## src/rtl/display_scan_if.sv

```systemverilog
// display_scan_if: timing config, buffer handshake and scan outputs of the display scan controller
interface display_scan_if #(
  parameter int CW = 10,
  parameter int NCH = 3,
  parameter int ADDR_W = 17
);
  logic cs_display;
  logic [CW-1:0] hb_len, vb_len, act_px, act_ln;
  logic back_full;
  logic busy, blank;
  logic [NCH-1:0] chan_sel;
  logic buf_sel, rd_en;
  logic [ADDR_W-1:0] rd_addr;
  logic [1:0] wr_en;
  logic sync_hb, sync_vb, buf_swap, frame_done;
  logic [7:0] underrun_cnt;
  modport master (
    input cs_display, hb_len, vb_len, act_px, act_ln, back_full,
    output busy, blank, chan_sel, buf_sel, rd_en, rd_addr, wr_en,
    output sync_hb, sync_vb, buf_swap, frame_done, underrun_cnt
  );
  modport slave (
    output cs_display, hb_len, vb_len, act_px, act_ln, back_full,
    input busy, blank, chan_sel, buf_sel, rd_en, rd_addr, wr_en,
    input sync_hb, sync_vb, buf_swap, frame_done, underrun_cnt
  );
endinterface

```

## src/rtl/display_scan_ctrl.sv

```systemverilog
// display_scan_ctrl: ping-pong frame-buffer scan sequencer; define UNDERRUN_CNT_EN to build the underrun counter
module display_scan_ctrl #(
  parameter int CW = 10,
  parameter int NCH = 3,
  parameter int ADDR_W = 17
) (
  input logic clk,
  input logic reset,
  display_scan_if.master bus
);
  localparam int SW = NCH > 1 ? $clog2(NCH) : 1;
  localparam int W = CW + 1;
  typedef enum logic [1:0] {IDLE, VBLANK, HBLANK, ACTIVE} state_t;
  state_t state;
  logic [SW-1:0] slot;
  logic [W-1:0] px, ln, nx_px, nx_ln, sum_ln, sum_px, n_lines, line_len;
  logic [CW-1:0] hb_s, vb_s, ap_s, al_s;
  logic [ADDR_W-1:0] rd_addr;
  logic buf_sel, swap, last_slot, last_px, last_ln, frame_end;
  function automatic state_t region(input logic [W-1:0] l, p, input logic [CW-1:0] vb, hb, ap, al);
    return (l < W'(vb) || l >= W'(vb) + W'(al)) ? VBLANK :
           (p < W'(hb) || p >= W'(hb) + W'(ap)) ? HBLANK : ACTIVE;
  endfunction
  assign sum_ln = W'(vb_s) + W'(al_s);
  assign sum_px = W'(hb_s) + W'(ap_s);
  assign n_lines = (sum_ln == '0) ? W'(1) : sum_ln;
  assign line_len = (sum_ln == '0 || sum_px == '0) ? W'(1) : sum_px;
  assign last_slot = slot == SW'(NCH - 1);
  assign last_px = px == line_len - W'(1);
  assign last_ln = ln == n_lines - W'(1);
  assign frame_end = (state != IDLE) && last_slot && last_px && last_ln;
  assign nx_px = last_px ? '0 : px + W'(1);
  assign nx_ln = last_px ? ln + W'(1) : ln;
  // frame walker: shadow config, slot/pixel/line counters, region state and buffer swap
  always_ff @(posedge clk or posedge reset)
    if (reset) begin
      state <= IDLE;
      slot <= '0;
      px <= '0;
      ln <= '0;
      rd_addr <= '0;
      buf_sel <= 1'b0;
      swap <= 1'b0;
      hb_s <= '0;
      vb_s <= '0;
      ap_s <= '0;
      al_s <= '0;
    end else if (state == IDLE || frame_end) begin
      slot <= '0;
      px <= '0;
      ln <= '0;
      rd_addr <= '0;
      swap <= frame_end && bus.back_full;
      buf_sel <= buf_sel ^ (frame_end && bus.back_full);
      if (bus.cs_display) begin
        hb_s <= bus.hb_len;
        vb_s <= bus.vb_len;
        ap_s <= bus.act_px;
        al_s <= bus.act_ln;
        state <= region('0, '0, bus.vb_len, bus.hb_len, bus.act_px, bus.act_ln);
      end else begin
        state <= IDLE;
      end
    end else begin
      swap <= 1'b0;
      slot <= last_slot ? '0 : slot + SW'(1);
      rd_addr <= rd_addr + ADDR_W'(state == ACTIVE && last_slot);
      if (last_slot) begin
        px <= nx_px;
        ln <= nx_ln;
        state <= region(nx_ln, nx_px, vb_s, hb_s, ap_s, al_s);
      end
    end
  assign bus.busy = state != IDLE;
  assign bus.blank = state == VBLANK || state == HBLANK;
  assign bus.chan_sel = (state == IDLE) ? '0 : NCH'(1) << slot;
  assign bus.buf_sel = buf_sel;
  assign bus.wr_en = buf_sel ? 2'b01 : 2'b10;
  assign bus.rd_en = state == ACTIVE;
  assign bus.rd_addr = rd_addr;
  assign bus.sync_hb = state != IDLE && slot == '0 && px == '0;
  assign bus.sync_vb = state != IDLE && slot == '0 && px == '0 && ln == '0;
  assign bus.buf_swap = swap;
  assign bus.frame_done = frame_end;
`ifdef UNDERRUN_CNT_EN
  logic [7:0] urun;
  // saturating count of frame ends that found the back buffer incomplete
  always_ff @(posedge clk or posedge reset)
    if (reset) urun <= '0;
    else if (frame_end && !bus.back_full && urun != 8'hff) urun <= urun + 8'd1;
  assign bus.underrun_cnt = urun;
`else
  assign bus.underrun_cnt = 8'd0;
`endif
endmodule

```

## src/flat_wrapper.sv

```systemverilog
// flat-port wrapper written by rule: the top's interface ports become plain ports
module display_scan_ctrl_flat 
#(
  parameter int CW = 10,
  parameter int NCH = 3,
  parameter int ADDR_W = 17
)
  (clk, reset, bus_cs_display, bus_hb_len, bus_vb_len, bus_act_px, bus_act_ln, bus_back_full, bus_busy, bus_blank, bus_chan_sel, bus_buf_sel, bus_rd_en, bus_rd_addr, bus_wr_en, bus_sync_hb, bus_sync_vb, bus_buf_swap, bus_frame_done, bus_underrun_cnt);
  display_scan_if #(.CW(CW), .NCH(NCH), .ADDR_W(ADDR_W)) bus_i ();
  input logic clk;
  input logic reset;
  input wire logic [$bits(bus_i.cs_display)-1:0] bus_cs_display;
  input wire logic [$bits(bus_i.hb_len)-1:0] bus_hb_len;
  input wire logic [$bits(bus_i.vb_len)-1:0] bus_vb_len;
  input wire logic [$bits(bus_i.act_px)-1:0] bus_act_px;
  input wire logic [$bits(bus_i.act_ln)-1:0] bus_act_ln;
  input wire logic [$bits(bus_i.back_full)-1:0] bus_back_full;
  output wire logic [$bits(bus_i.busy)-1:0] bus_busy;
  output wire logic [$bits(bus_i.blank)-1:0] bus_blank;
  output wire logic [$bits(bus_i.chan_sel)-1:0] bus_chan_sel;
  output wire logic [$bits(bus_i.buf_sel)-1:0] bus_buf_sel;
  output wire logic [$bits(bus_i.rd_en)-1:0] bus_rd_en;
  output wire logic [$bits(bus_i.rd_addr)-1:0] bus_rd_addr;
  output wire logic [$bits(bus_i.wr_en)-1:0] bus_wr_en;
  output wire logic [$bits(bus_i.sync_hb)-1:0] bus_sync_hb;
  output wire logic [$bits(bus_i.sync_vb)-1:0] bus_sync_vb;
  output wire logic [$bits(bus_i.buf_swap)-1:0] bus_buf_swap;
  output wire logic [$bits(bus_i.frame_done)-1:0] bus_frame_done;
  output wire logic [$bits(bus_i.underrun_cnt)-1:0] bus_underrun_cnt;
  assign bus_i.cs_display = bus_cs_display;
  assign bus_i.hb_len = bus_hb_len;
  assign bus_i.vb_len = bus_vb_len;
  assign bus_i.act_px = bus_act_px;
  assign bus_i.act_ln = bus_act_ln;
  assign bus_i.back_full = bus_back_full;
  assign bus_busy = bus_i.busy;
  assign bus_blank = bus_i.blank;
  assign bus_chan_sel = bus_i.chan_sel;
  assign bus_buf_sel = bus_i.buf_sel;
  assign bus_rd_en = bus_i.rd_en;
  assign bus_rd_addr = bus_i.rd_addr;
  assign bus_wr_en = bus_i.wr_en;
  assign bus_sync_hb = bus_i.sync_hb;
  assign bus_sync_vb = bus_i.sync_vb;
  assign bus_buf_swap = bus_i.buf_swap;
  assign bus_frame_done = bus_i.frame_done;
  assign bus_underrun_cnt = bus_i.underrun_cnt;
  display_scan_ctrl #(.CW(CW), .NCH(NCH), .ADDR_W(ADDR_W)) u_core (.clk(clk), .reset(reset), .bus(bus_i));
endmodule
```

## config.mk

```make
export PLATFORM = asap7
export DESIGN_NAME = display_scan_ctrl_flat
export DESIGN_NICKNAME = d
export VERILOG_FILES = /design/src/rtl/display_scan_if.sv /design/src/rtl/display_scan_ctrl.sv /design/src/flat_wrapper.sv
export SDC_FILE = /design/constraint.sdc
export NUM_CORES = 1
export LEC_CHECK = 0
export ABC_AREA = 1
export BUFFER_PORTS_ARGS = -buffer_cell BUFx2_ASAP7_75t_R
export CAP_MARGIN = 20
export CORE_AREA = 1 1 19.3 19.5
export CORNER = WC
export CTS_BUF_LIST = BUFx4_ASAP7_75t_R
export DETAILED_ROUTE_END_ITERATION = 6
export DIE_AREA = 0 0 20.3 20.5
export HOLD_SLACK_MARGIN = 5.0
export SLEW_MARGIN = 20
export SYNTH_ARGS = -nofsm -noshare
export SYNTH_HDL_FRONTEND = slang
export SYNTH_SLANG_ARGS = --single-unit
export TNS_END_PERCENT = 10
```

## constraint.sdc

```tcl
# times in ps, capacitances in fF
create_clock -name clk -period 1646 [get_ports clk]
set_input_delay 82.3 -clock clk [delete_from_list [all_inputs] [get_ports clk]]
set_output_delay 82.3 -clock clk [all_outputs]
set_load 1 [all_outputs]
```

==> results of run 1 <==
==> state kept, by name (all words and copies together), names as in the netlist <==
name / flops
u_core.ap_s: 10
u_core.ln: 11
u_core.vb_s: 10
u_core.px: 11
u_core.bus.buf_sel: 1
u_core.state: 2
u_core.bus.buf_swap: 1
u_core.al_s: 10
u_core.hb_s: 10
u_core.slot: 2
u_core.bus.rd_addr: 17
==> worst register-to-register path: stages (launching register included) <==
cell         delay, ps
DFFASRHQNx1        121
NOR2x1              38
INVx1               26
FAx1               149
INVx1               62
NAND2x1             33
AOI21x1             36
OAI21x1             32
NOR2x1              29
NAND2x1             32
NOR3x1              31
NAND2x2             46
NAND3x2             51
NOR3x2              42
NAND2x1             37
XNOR2x2             64
NAND2x2             53
NOR2x2              67
NAND2x1             51
AND2x4              66
INVx3               62
AND2x4              81
INVx2               90
AO21x1              55
==> power by group through the flow <==
stage,clock network [mW],registers (mW),logic (mW)
floorplan,0,0.0300,0.00743
global placement,0,0.0300,0.00991
detailed placement,0,0.0300,0.00993
CTS,0.0292,0.0290,0.00995
global route,0.0307,0.0289,0.0107
finish,0.0287,0.0290,0.0101
==> timing repair <==
action | in CTS | in global routing
endpoints found under the hold margin | 0 | 5
hold buffers | 0 | 5
setup buffers | 0 | 0
gates resized for setup | 0 | 0
==> synthesized netlist by cell type, drive strengths merged (3+ instances only) <==
library cell	instances	area, µm²
NOR3	7	1.25
XNOR2	32	5.15
AND5	8	0.933
AOI21	40	4.67
AO22	10	1.31
OR4	3	0.306
OR2	5	0.437
OA211	3	0.350
AO21	73	6.39
MAJ	12	1.57
AO32	7	0.816
BUF	42	3.83
NAND3	34	5.72
OAI21	59	6.88
XOR2	70	11.2
NAND2	139	12.6
AND2	26	2.45
INV	186	8.21
AOI22	8	1.17
OR3	13	1.14
OA21	13	1.33
NOR2	130	11.8
AND3	69	6.04
DFFASRHQN	85	32.2
OAI22	4	0.583
FA	8	1.63
AND4	11	1.12
==> final timing paths <==
check                                      startpoint                            end  slack, ps  cells after the start
max reg2reg                u_core.ap_s[0]$_DFFE_PP0P_     u_core.vb_s[8]$_DFFE_PP0P_        266                     23
max                        u_core.ap_s[0]$_DFFE_PP0P_     u_core.vb_s[8]$_DFFE_PP0P_        266                     23
max in group asynchronous                       reset     u_core.hb_s[0]$_DFFE_PP0P_       1442                      3
min reg2reg                  u_core.px[5]$_DFFE_PP0P_       u_core.px[5]$_DFFE_PP0P_         88                      1
min in group clk                        bus_back_full  u_core.bus.buf_swap$_DFF_PP0_         14                      2
min                                             reset  u_core.bus.buf_swap$_DFF_PP0_         12                      2
==> area by class of cell <==
cell class | count | area [µm²]
fillers | 1819 | 191
multi-input cells | 791 | 88.0
flip-flops and latches | 85 | 32.2
inverters | 186 | 8.25
repair buffers | 81 | 5.92
tie cells | 93 | 4.07
well taps | 136 | 3.97
clock buffers | 10 | 1.02
clock inverters | 6 | 0.583
==> per-layer routing <==
| metal | part of all wire | routed length, µm | track usage | vias up |
|---|---|---|---|---|
| M1 | - | - | - | 3717 |
| M2 | 0.44 | 1160 | 0.195 | 5178 |
| M3 | 0.48 | 1250 | 0.155 | 367 |
| M4 | 0.068 | 177 | 0.0165 | 29 |
| M5 | 0.013 | 34 | 0.0124 | 0 |
| M6 | 0 | 0 | 0 | 0 |
| M7 | 0 | 0 | 0 | - |
==> through the flow <==
| stage | setup slack, ps | instances | total power, mW |
|---|---|---|---|
| final | 266 | 1388 | 0.0678 |
| after global routing | 200 | 1388 | 0.0704 |
| after CTS | 266 | 1383 | 0.0682 |
| after detailed placement | 271 | 1367 | 0.0399 |
| after global placement | 294 | 1367 | 0.0399 |
| after floorplan | 532 | 1197 | 0.0375 |
==> logic make-up (layout without fill, tap and decap cells) <==
kind of cell	Yosys count	count (layout)	share of synthesized area
AND/OR/NAND/NOR	447	447	0.333
buffers and inverters	228	283	0.0910
AO/OA/AOI/OAI	222	222	0.183
XOR/XNOR	102	102	0.124
flip-flops	85	85	0.244
adder cells (fa/ha/maj)	20	20	0.0242
other	2	93	0.000661
==> impl_metrics.yaml, run 1 <==
sta:
  hold_slack_ps: 12.2
  setup_viol: 0
  period_share: 0.838
  worst_slew_pin_slew_ps: 230
  fin_crit_ps: 1380
  rsz0062_at_grt: "false"
  fmax_mhz: 725
  fin_worst_skew_ps: 8.52
  hold_viol_final: 0
  fin_setup_tns_ps: 0
  slew_headroom: 0.283
  slew_viol_final: 0
finish:
  final_nets: 1299
  mostFrequentLayoutCells: "INVx1 (181), NAND2x1 (131), NOR2x1 (122)"
  final_common_cell: "INVx1"
  fin_area_um2: 144
  post-route-util: 0.430
  synthToLayoutAreaGrowth_pct: 8.83
  diodes: 0
  drive_gt1_frac: 0.225
critical_path:
  crit_buf_inv: 4
  cp_top_family: "simple AND/OR/NAND/NOR gates"
  crit_arrival_ps: 1452
  critPathCaptureType: "flip-flop"
  slowest_delay_ps: 149
  cp_max_fo: 30
  cp-start-kind: "flip-flop"
  crit_chain: "NOR2x1, INVx1, FAx1, INVx1, NAND2x1, AOI21x1, OAI21x1, NOR2x1, NAND2x1, NOR3x1, NAND2x2, NAND3x2, NOR3x2, NAND2x1, XNOR2x2, NAND2x2, NOR2x2, NAND2x1, AND2x4, INVx3, AND2x4, INVx2, AO21x1"
  cpMostUsedCell: "NAND2x1"
  crit_type: "flip-flop to flip-flop"
  cpMaxStageDelayCell: "FAx1"
  cp_data_required_time_ps: 1718
floorplanning:
  core_um2: 335
  die_h_um: 20.5
  dieArea_um2: 416
  core.rowCount: 68
  ios: 82
  die_w_um: 20.3
  initial_utilization: 0.395
placement:
  gp_congestion: 0.583
  io_buffer_count: 73
  dp_hpwl_um: 2180
  detailed_place.area_um2: 142
global_route:
  grt_first_pass_wirelength_um: 4200
  grtUsageTotal: 0.0779
  grt_pass1_vias: 8511
  grt_overflow_total: 0
  grt_max_degree: 49
power_and_ir_drop:
  combPwrFrac: 0.149
  intPower_mw: 0.0424
  clockPowerShare: 0.424
  ir_drop_uv: 254
  p_leak_nw: 1860
  power.switching_mw: 0.0235
  seq_power_share: 0.427
  sw_frac_of_total: 0.347
  p_per_area_nw_per_um2: 471
detailed_routing:
  avgRoutedWirePerCell_um: 1.88
  ant_nets: 0
  drt_wl_total_um: 2610
  num_vias: 9291
  vias_per_cell: 6.69
  dr.first_iter.drc_count: 133
  drc: 0
  firstDrtPassIters: 5
logic_synthesis:
  synth_flop_cell: "DFFASRHQNx1"
  yosysSeqAreaShare: 0.244
  async_reset_ff_frac: 1.00
  syn-cell-area_um2: 132
  ys_seq_elements: 85
  synth_cells: 1106
  avgSynthCellArea_um2: 0.120
  yosysWarnings: 1
  yosysUniqueCellTypes: 46
status:
  status: "finished clean"
clock_network:
  cts_tree: "built"
  cts.sinks: 85
  cts_buffer_depth: 2
  clk_pin_slew_ps: 42
  cts_root_buf: "BUFx4"
  clock_latency_ps: 99
  h-tree-depth: 3
  cts_buffers: 9
worst_hold_path:
  hp-class: "input port to async pin"
run:
  maxCapViolations: 0
Power figures use the tool's default switching activity.
==> run 2, diff against run 1 <==
- clock period: 1646 -> 1193 ps (I/O delays scaled with it)
==> run 2 against run 1 <==
Net effect: power up 37%; final cell count up 4.1%; sequential share of layout area down 0.67 points; global-route usage up 0.16 points; non-clock buffer count up 56; critical path depth up 2; via count up 2.8%; final area up 3.1%; critical path type unchanged; clock power up 36%; first-iteration DRC count up 17%; largest cell class unchanged; utilization up 1.3 points; wire length up 3.4%; critical endpoint is now u_core.ap_s[4]$_DFFE_PP0P_.
==> impl_metrics.yaml, run 2 (synthesis gave the netlist of run 1 again) <==
sta:
  worst_slew_pin_slew_ps: 203
  period_share: 0.959
  fin_crit_ps: 1144
  fin_setup_tns_ps: 0
  slew_headroom: 0.367
  finalWorstSetupSlack_ps: 49.5
  fmax_mhz: 874
  slew_viol_final: 0
  setup_viol: 0
  rsz0062_at_grt: "false"
  hold_viol_final: 0
  fin_worst_skew_ps: 8.58
placement:
  io_buffer_count: 73
  place_ws_ps: 4.03
  gp_congestion: 0.605
  dp_hpwl_um: 2190
  detailed_place.area_um2: 144
detailed_routing:
  firstDrtPassIters: 4
  drt_wl_total_um: 2700
  avgRoutedWirePerCell_um: 1.87
  ant_nets: 0
  vias_per_cell: 6.61
  dr.first_iter.drc_count: 156
  num_vias: 9553
  drc: 0
clock_network:
  clock_latency_ps: 97
  h-tree-depth: 3
  cts.sinks: 85
  clk_pin_slew_ps: 43
  cts_tree: "built"
  cts_buffers: 9
  cts_buffer_depth: 2
  cts_root_buf: "BUFx4"
worst_hold_path:
  whs_path_depth: 3
  hp-class: "input port to flip-flop"
power_and_ir_drop:
  p_per_area_nw_per_um2: 627
  power.total_mw: 0.0930
  p_leak_nw: 1960
  ir_drop_uv: 341
floorplanning:
  core_um2: 335
  initial_utilization: 0.395
  ios: 82
  dieArea_um2: 416
  core.rowCount: 68
  die_w_um: 20.3
  die_h_um: 20.5
finish:
  fin_area_um2: 148
  final_common_cell: "INVx1"
  drive_gt1_frac: 0.258
  mostFrequentLayoutCells: "INVx1 (181), NAND2x1 (132), BUFx2 (129)"
  synthToLayoutAreaGrowth_pct: 12.2
  diodes: 0
  top_register: "u_core.bus.rd_addr"
  largestRegisters: "u_core.bus.rd_addr (17), u_core.ln (11), u_core.px (11)"
  final_nets: 1356
  largest_register_ffs: 17
global_route:
  grt_first_pass_wirelength_um: 4280
  grtUsageTotal: 0.0795
  grt_max_degree: 53
  grt_overflow_total: 0
  grt_pass1_vias: 8759
critical_path:
  cp_data_required_time_ps: 1260
  crit_arrival_ps: 1211
  critPathCaptureType: "flip-flop"
  cp_max_fo: 29
  crit_type: "flip-flop to flip-flop"
  reg2reg_depth: 25
  cp-start-kind: "flip-flop"
status:
  status: "finished clean"
run:
  maxCapViolations: 0
-- run 2: path summary, 6_finish.rpt --
check	startpoint	endpoint	slack [ps]
min reg2reg	u_core.px[5]$_DFFE_PP0P_	u_core.px[5]$_DFFE_PP0P_	88
max in group asynchronous	reset	u_core.hb_s[1]$_DFFE_PP0P_	982
max	u_core.hb_s[0]$_DFFE_PP0P_	u_core.ap_s[4]$_DFFE_PP0P_	49
max reg2reg	u_core.hb_s[0]$_DFFE_PP0P_	u_core.ap_s[4]$_DFFE_PP0P_	49
min in group asynchronous	reset	u_core.ln[7]$_DFFE_PP0P_	28
min	bus_act_px[8]	u_core.ap_s[8]$_DFFE_PP0P_	12
-- run 2: critical path: stages (launching register included) --
cell	delay, ps
DFFASRHQNx1	106
NOR2x1	30
INVx1	25
FAx1	73
BUFx3	38
INVx1	23
NAND2x1	26
AOI21x1	34
OAI21x1	30
NOR2x1	29
NAND2x1	33
NOR3x1	42
NAND2x1	43
NAND3x1	37
XNOR2x2	59
NAND2x1	26
NOR2x1	34
NAND3x2	61
NOR2x2	62
NAND2x1	46
AND2x6	64
INVx3	18
AND2x4	31
BUFx4	75
NOR2x1	26
AO21x1	28
-- run 2: area by class of cell --
cell class / instances / area, µm²
clock buffer: 12 / 1.22
clock inverter: 4 / 0.292
fill: 1809 / 187
inverter: 186 / 8.27
multi-input combinational: 792 / 88.1
sequential: 85 / 32.2
tap: 136 / 3.97
tie: 93 / 4.07
timing repair buffer: 137 / 10.3
-- run 2: per-stage QoR --
stage                      util  instances  hold slack (ps)
after detailed placement  0.428       1387             87.8
after floorplan               -       1197             70.2
after CTS                 0.437       1423             6.40
after global routing      0.443       1445             5.46
final                     0.443       1445             11.7
after global placement    0.428       1387             87.4
-- run 2: where the power goes --
part           internal (mW)  switching, mW
logic                0.00504        0.00737
clock network         0.0152         0.0237
registers             0.0397              0
total                 0.0600         0.0311
-- run 2: metal layers --
metal,GRT usage,up-vias,wire (µm)
M6,0,0,0
M4,0.0168,27,203
M3,0.156,390,1280
M5,0.0119,0,32
M2,0.201,5303,1190
M1,-,3833,-
M7,0,-,0
-- run 2: repair_timing --
| action | in CTS | in global routing |
|---|---|---|
| pin swaps | 0 | 7 |
| cloned | 0 | 1 |
| hold buffers | 20 | 3 |
| setup buffers | 0 | 18 |
| endpoints found under the setup margin | 3 | 42 |
| hold endpoints to repair | 29 | 3 |
| gates resized for setup | 1 | 6 |
==> run 3, diff against run 2 <==
==> constraint.sdc (replaced) <==
# times in ps, capacitances in fF
create_clock -name clk -period 1193 [get_ports clk]
set_input_delay 119.3 -clock clk [delete_from_list [all_inputs] [get_ports clk]]
set_output_delay 119.3 -clock clk [all_outputs]
set_load 1 [all_outputs]
==> run 3 against run 2 <==
Net effect: maximum frequency barely moved; final area fell by 1.2%; register-to-register slack barely moved; flip-flop and latch count did not move; utilization fell by 0.52 points; wire length fell by 0.22%; critical path depth rose by 4; die area did not move; count of clock-buffer cells in the layout did not move; global-route usage barely moved.
==> impl_metrics.yaml, run 3 (synthesis gave the netlist of run 1 again) <==
power_and_ir_drop:
  power.total_mw: 0.0923
  ir_drop_uv: 340
  p_leak_nw: 1940
  p_per_area_nw_per_um2: 629
finish:
  fin_area_um2: 147
  fill_cells: 1811
  diodes: 0
  largestRegisters: "u_core.bus.rd_addr (17), u_core.ln (11), u_core.px (11)"
  drive_gt1_frac: 0.244
  final_common_cell: "INVx1"
  mostFrequentLayoutCells: "INVx1 (181), NAND2x1 (132), NOR2x1 (122)"
  largest_register_ffs: 17
  final_nets: 1332
  top_register: "u_core.bus.rd_addr"
  synthToLayoutAreaGrowth_pct: 10.8
global_route:
  grt_first_pass_wirelength_um: 4270
  grt_max_degree: 53
  grt_pass1_vias: 8689
  grtUsageTotal: 0.0793
  grt_overflow_total: 0
clock_network:
  cts_buffer_depth: 2
  h-tree-depth: 3
  clock_latency_ps: 97
  cts_hold_buf: 0
  cts_buffers: 9
  cts_tree: "built"
  cts_root_buf: "BUFx4"
  cts.sinks: 85
  clk_pin_slew_ps: 44
worst_hold_path:
  hp-class: "input port to flip-flop"
  whs_path_depth: 2
  min_from: "bus_act_px[7]"
  min_to: "u_core.ap_s[7]$_DFFE_PP0P_"
critical_path:
  reg2reg_to: "u_core.state[1]$_DFFE_PP0P_"
  crit_buf_inv: 5
  reg2reg_depth: 29
  r2r-start: "u_core.hb_s[0]$_DFFE_PP0P_"
  crit_type: "flip-flop to flip-flop"
  cp_top_family: "simple AND/OR/NAND/NOR gates"
  crit_arrival_ps: 1208
  cpMostUsedCell: "NOR2x1"
  cp_max_fo: 9
  cpMaxStageDelayCell: "DFFASRHQNx1"
  critPathCaptureType: "flip-flop"
  reg2reg_slack_ps: 51
  cp-start-kind: "flip-flop"
  slowest_delay_ps: 106
  cp_data_required_time_ps: 1258
placement:
  io_buffer_count: 73
  dp_hpwl_um: 2190
  detailed_place.area_um2: 144
  gp_congestion: 0.605
  place_ws_ps: 4.03
sta:
  fin_worst_skew_ps: 8.74
  fmax_mhz: 875
  hold_viol_final: 0
  finalWorstSetupSlack_ps: 50.6
  period_share: 0.958
  slew_headroom: 0.370
  setup_viol: 0
  fin_crit_ps: 1142
  slew_viol_final: 0
  worst_slew_pin_slew_ps: 202
floorplanning:
  die_w_um: 20.3
  ios: 82
  core_um2: 335
  core.rowCount: 68
  dieArea_um2: 416
  die_h_um: 20.5
  initial_utilization: 0.395
detailed_routing:
  num_vias: 9521
  drc: 0
  ant_nets: 0
  avgRoutedWirePerCell_um: 1.90
  vias_per_cell: 6.70
  m4_length_um: 201
  wl_m2_um: 1200
  drt_wl_total_um: 2700
  firstDrtPassIters: 4
  dr.first_iter.drc_count: 142
  route.m3.wl_um: 1270
status:
  status: "finished clean"
run:
  maxCapViolations: 0
==> run 3: layout make-up <==
type                    count  area (µm²)  area share
inverters                 186        8.27      0.0564
well taps                 136        3.97      0.0270
clock inverters             4       0.292     0.00199
multi-input cells         792        88.1       0.601
tie cells                  93        4.07      0.0277
repair buffers            113        8.54      0.0583
clock buffers              12        1.22     0.00835
flip-flops and latches     85        32.2       0.220
==> run 3: worst max path at each step <==
stage | slack [ps] | end | start | cells after the start
5_1_grt | -0.5 | u_core.state[0]$_DFFE_PP0P_ | u_core.vb_s[0]$_DFFE_PP0P_ | 30
3_5_place_dp | 4 | u_core.hb_s[1]$_DFFE_PP0P_ | u_core.vb_s[0]$_DFFE_PP0P_ | 25
6_report | 51 | u_core.state[1]$_DFFE_PP0P_ | u_core.hb_s[0]$_DFFE_PP0P_ | 29
3_3_place_gp | 24 | u_core.hb_s[1]$_DFFE_PP0P_ | u_core.vb_s[0]$_DFFE_PP0P_ | 25
4_1_cts | 7 | u_core.state[0]$_DFFE_PP0P_ | u_core.al_s[0]$_DFFE_PP0P_ | 31
2_1_floorplan | 79 | u_core.state[0]$_DFFE_PP0P_ | u_core.ap_s[0]$_DFFE_PP0P_ | 26
==> run 3: what timing repair did <==
item / 4_1_cts / 5_1_grt
setup buffers: 0 / 17
gates resized for setup: 1 / 6
pin swaps: 0 / 7
gates cloned: 0 / 1
endpoints found under the setup margin: 3 / 43
==> run 3: stage by stage <==
stage          setup TNS [ps]  utilization  hold slack (ps)  cells
2_1_floorplan               0            -             83.6   1197
3_3_place_gp                0        0.428             87.4   1387
3_5_place_dp                0        0.428             87.8   1387
4_1_cts                     0        0.433             42.8   1403
5_1_grt                -0.466        0.438             39.0   1421
6_report                    0        0.438             47.2   1421
==> run 3: where the power goes <==
| group | switching (mW) | internal (mW) |
|---|---|---|
| Sequential | 0 | 0.0397 |
| Clock | 0.0240 | 0.0152 |
| Combinational | 0.00713 | 0.00429 |
==> run 3: metal layers <==
metal / GRT usage / up-vias / part of all wire
M4: 0.0161 / 27 / 0.075
M1: - / 3785 / -
M2: 0.201 / 5328 / 0.44
M5: 0.0117 / 0 / 0.011
M6: 0 / 0 / 0
M3: 0.156 / 381 / 0.47
M7: 0 / - / 0
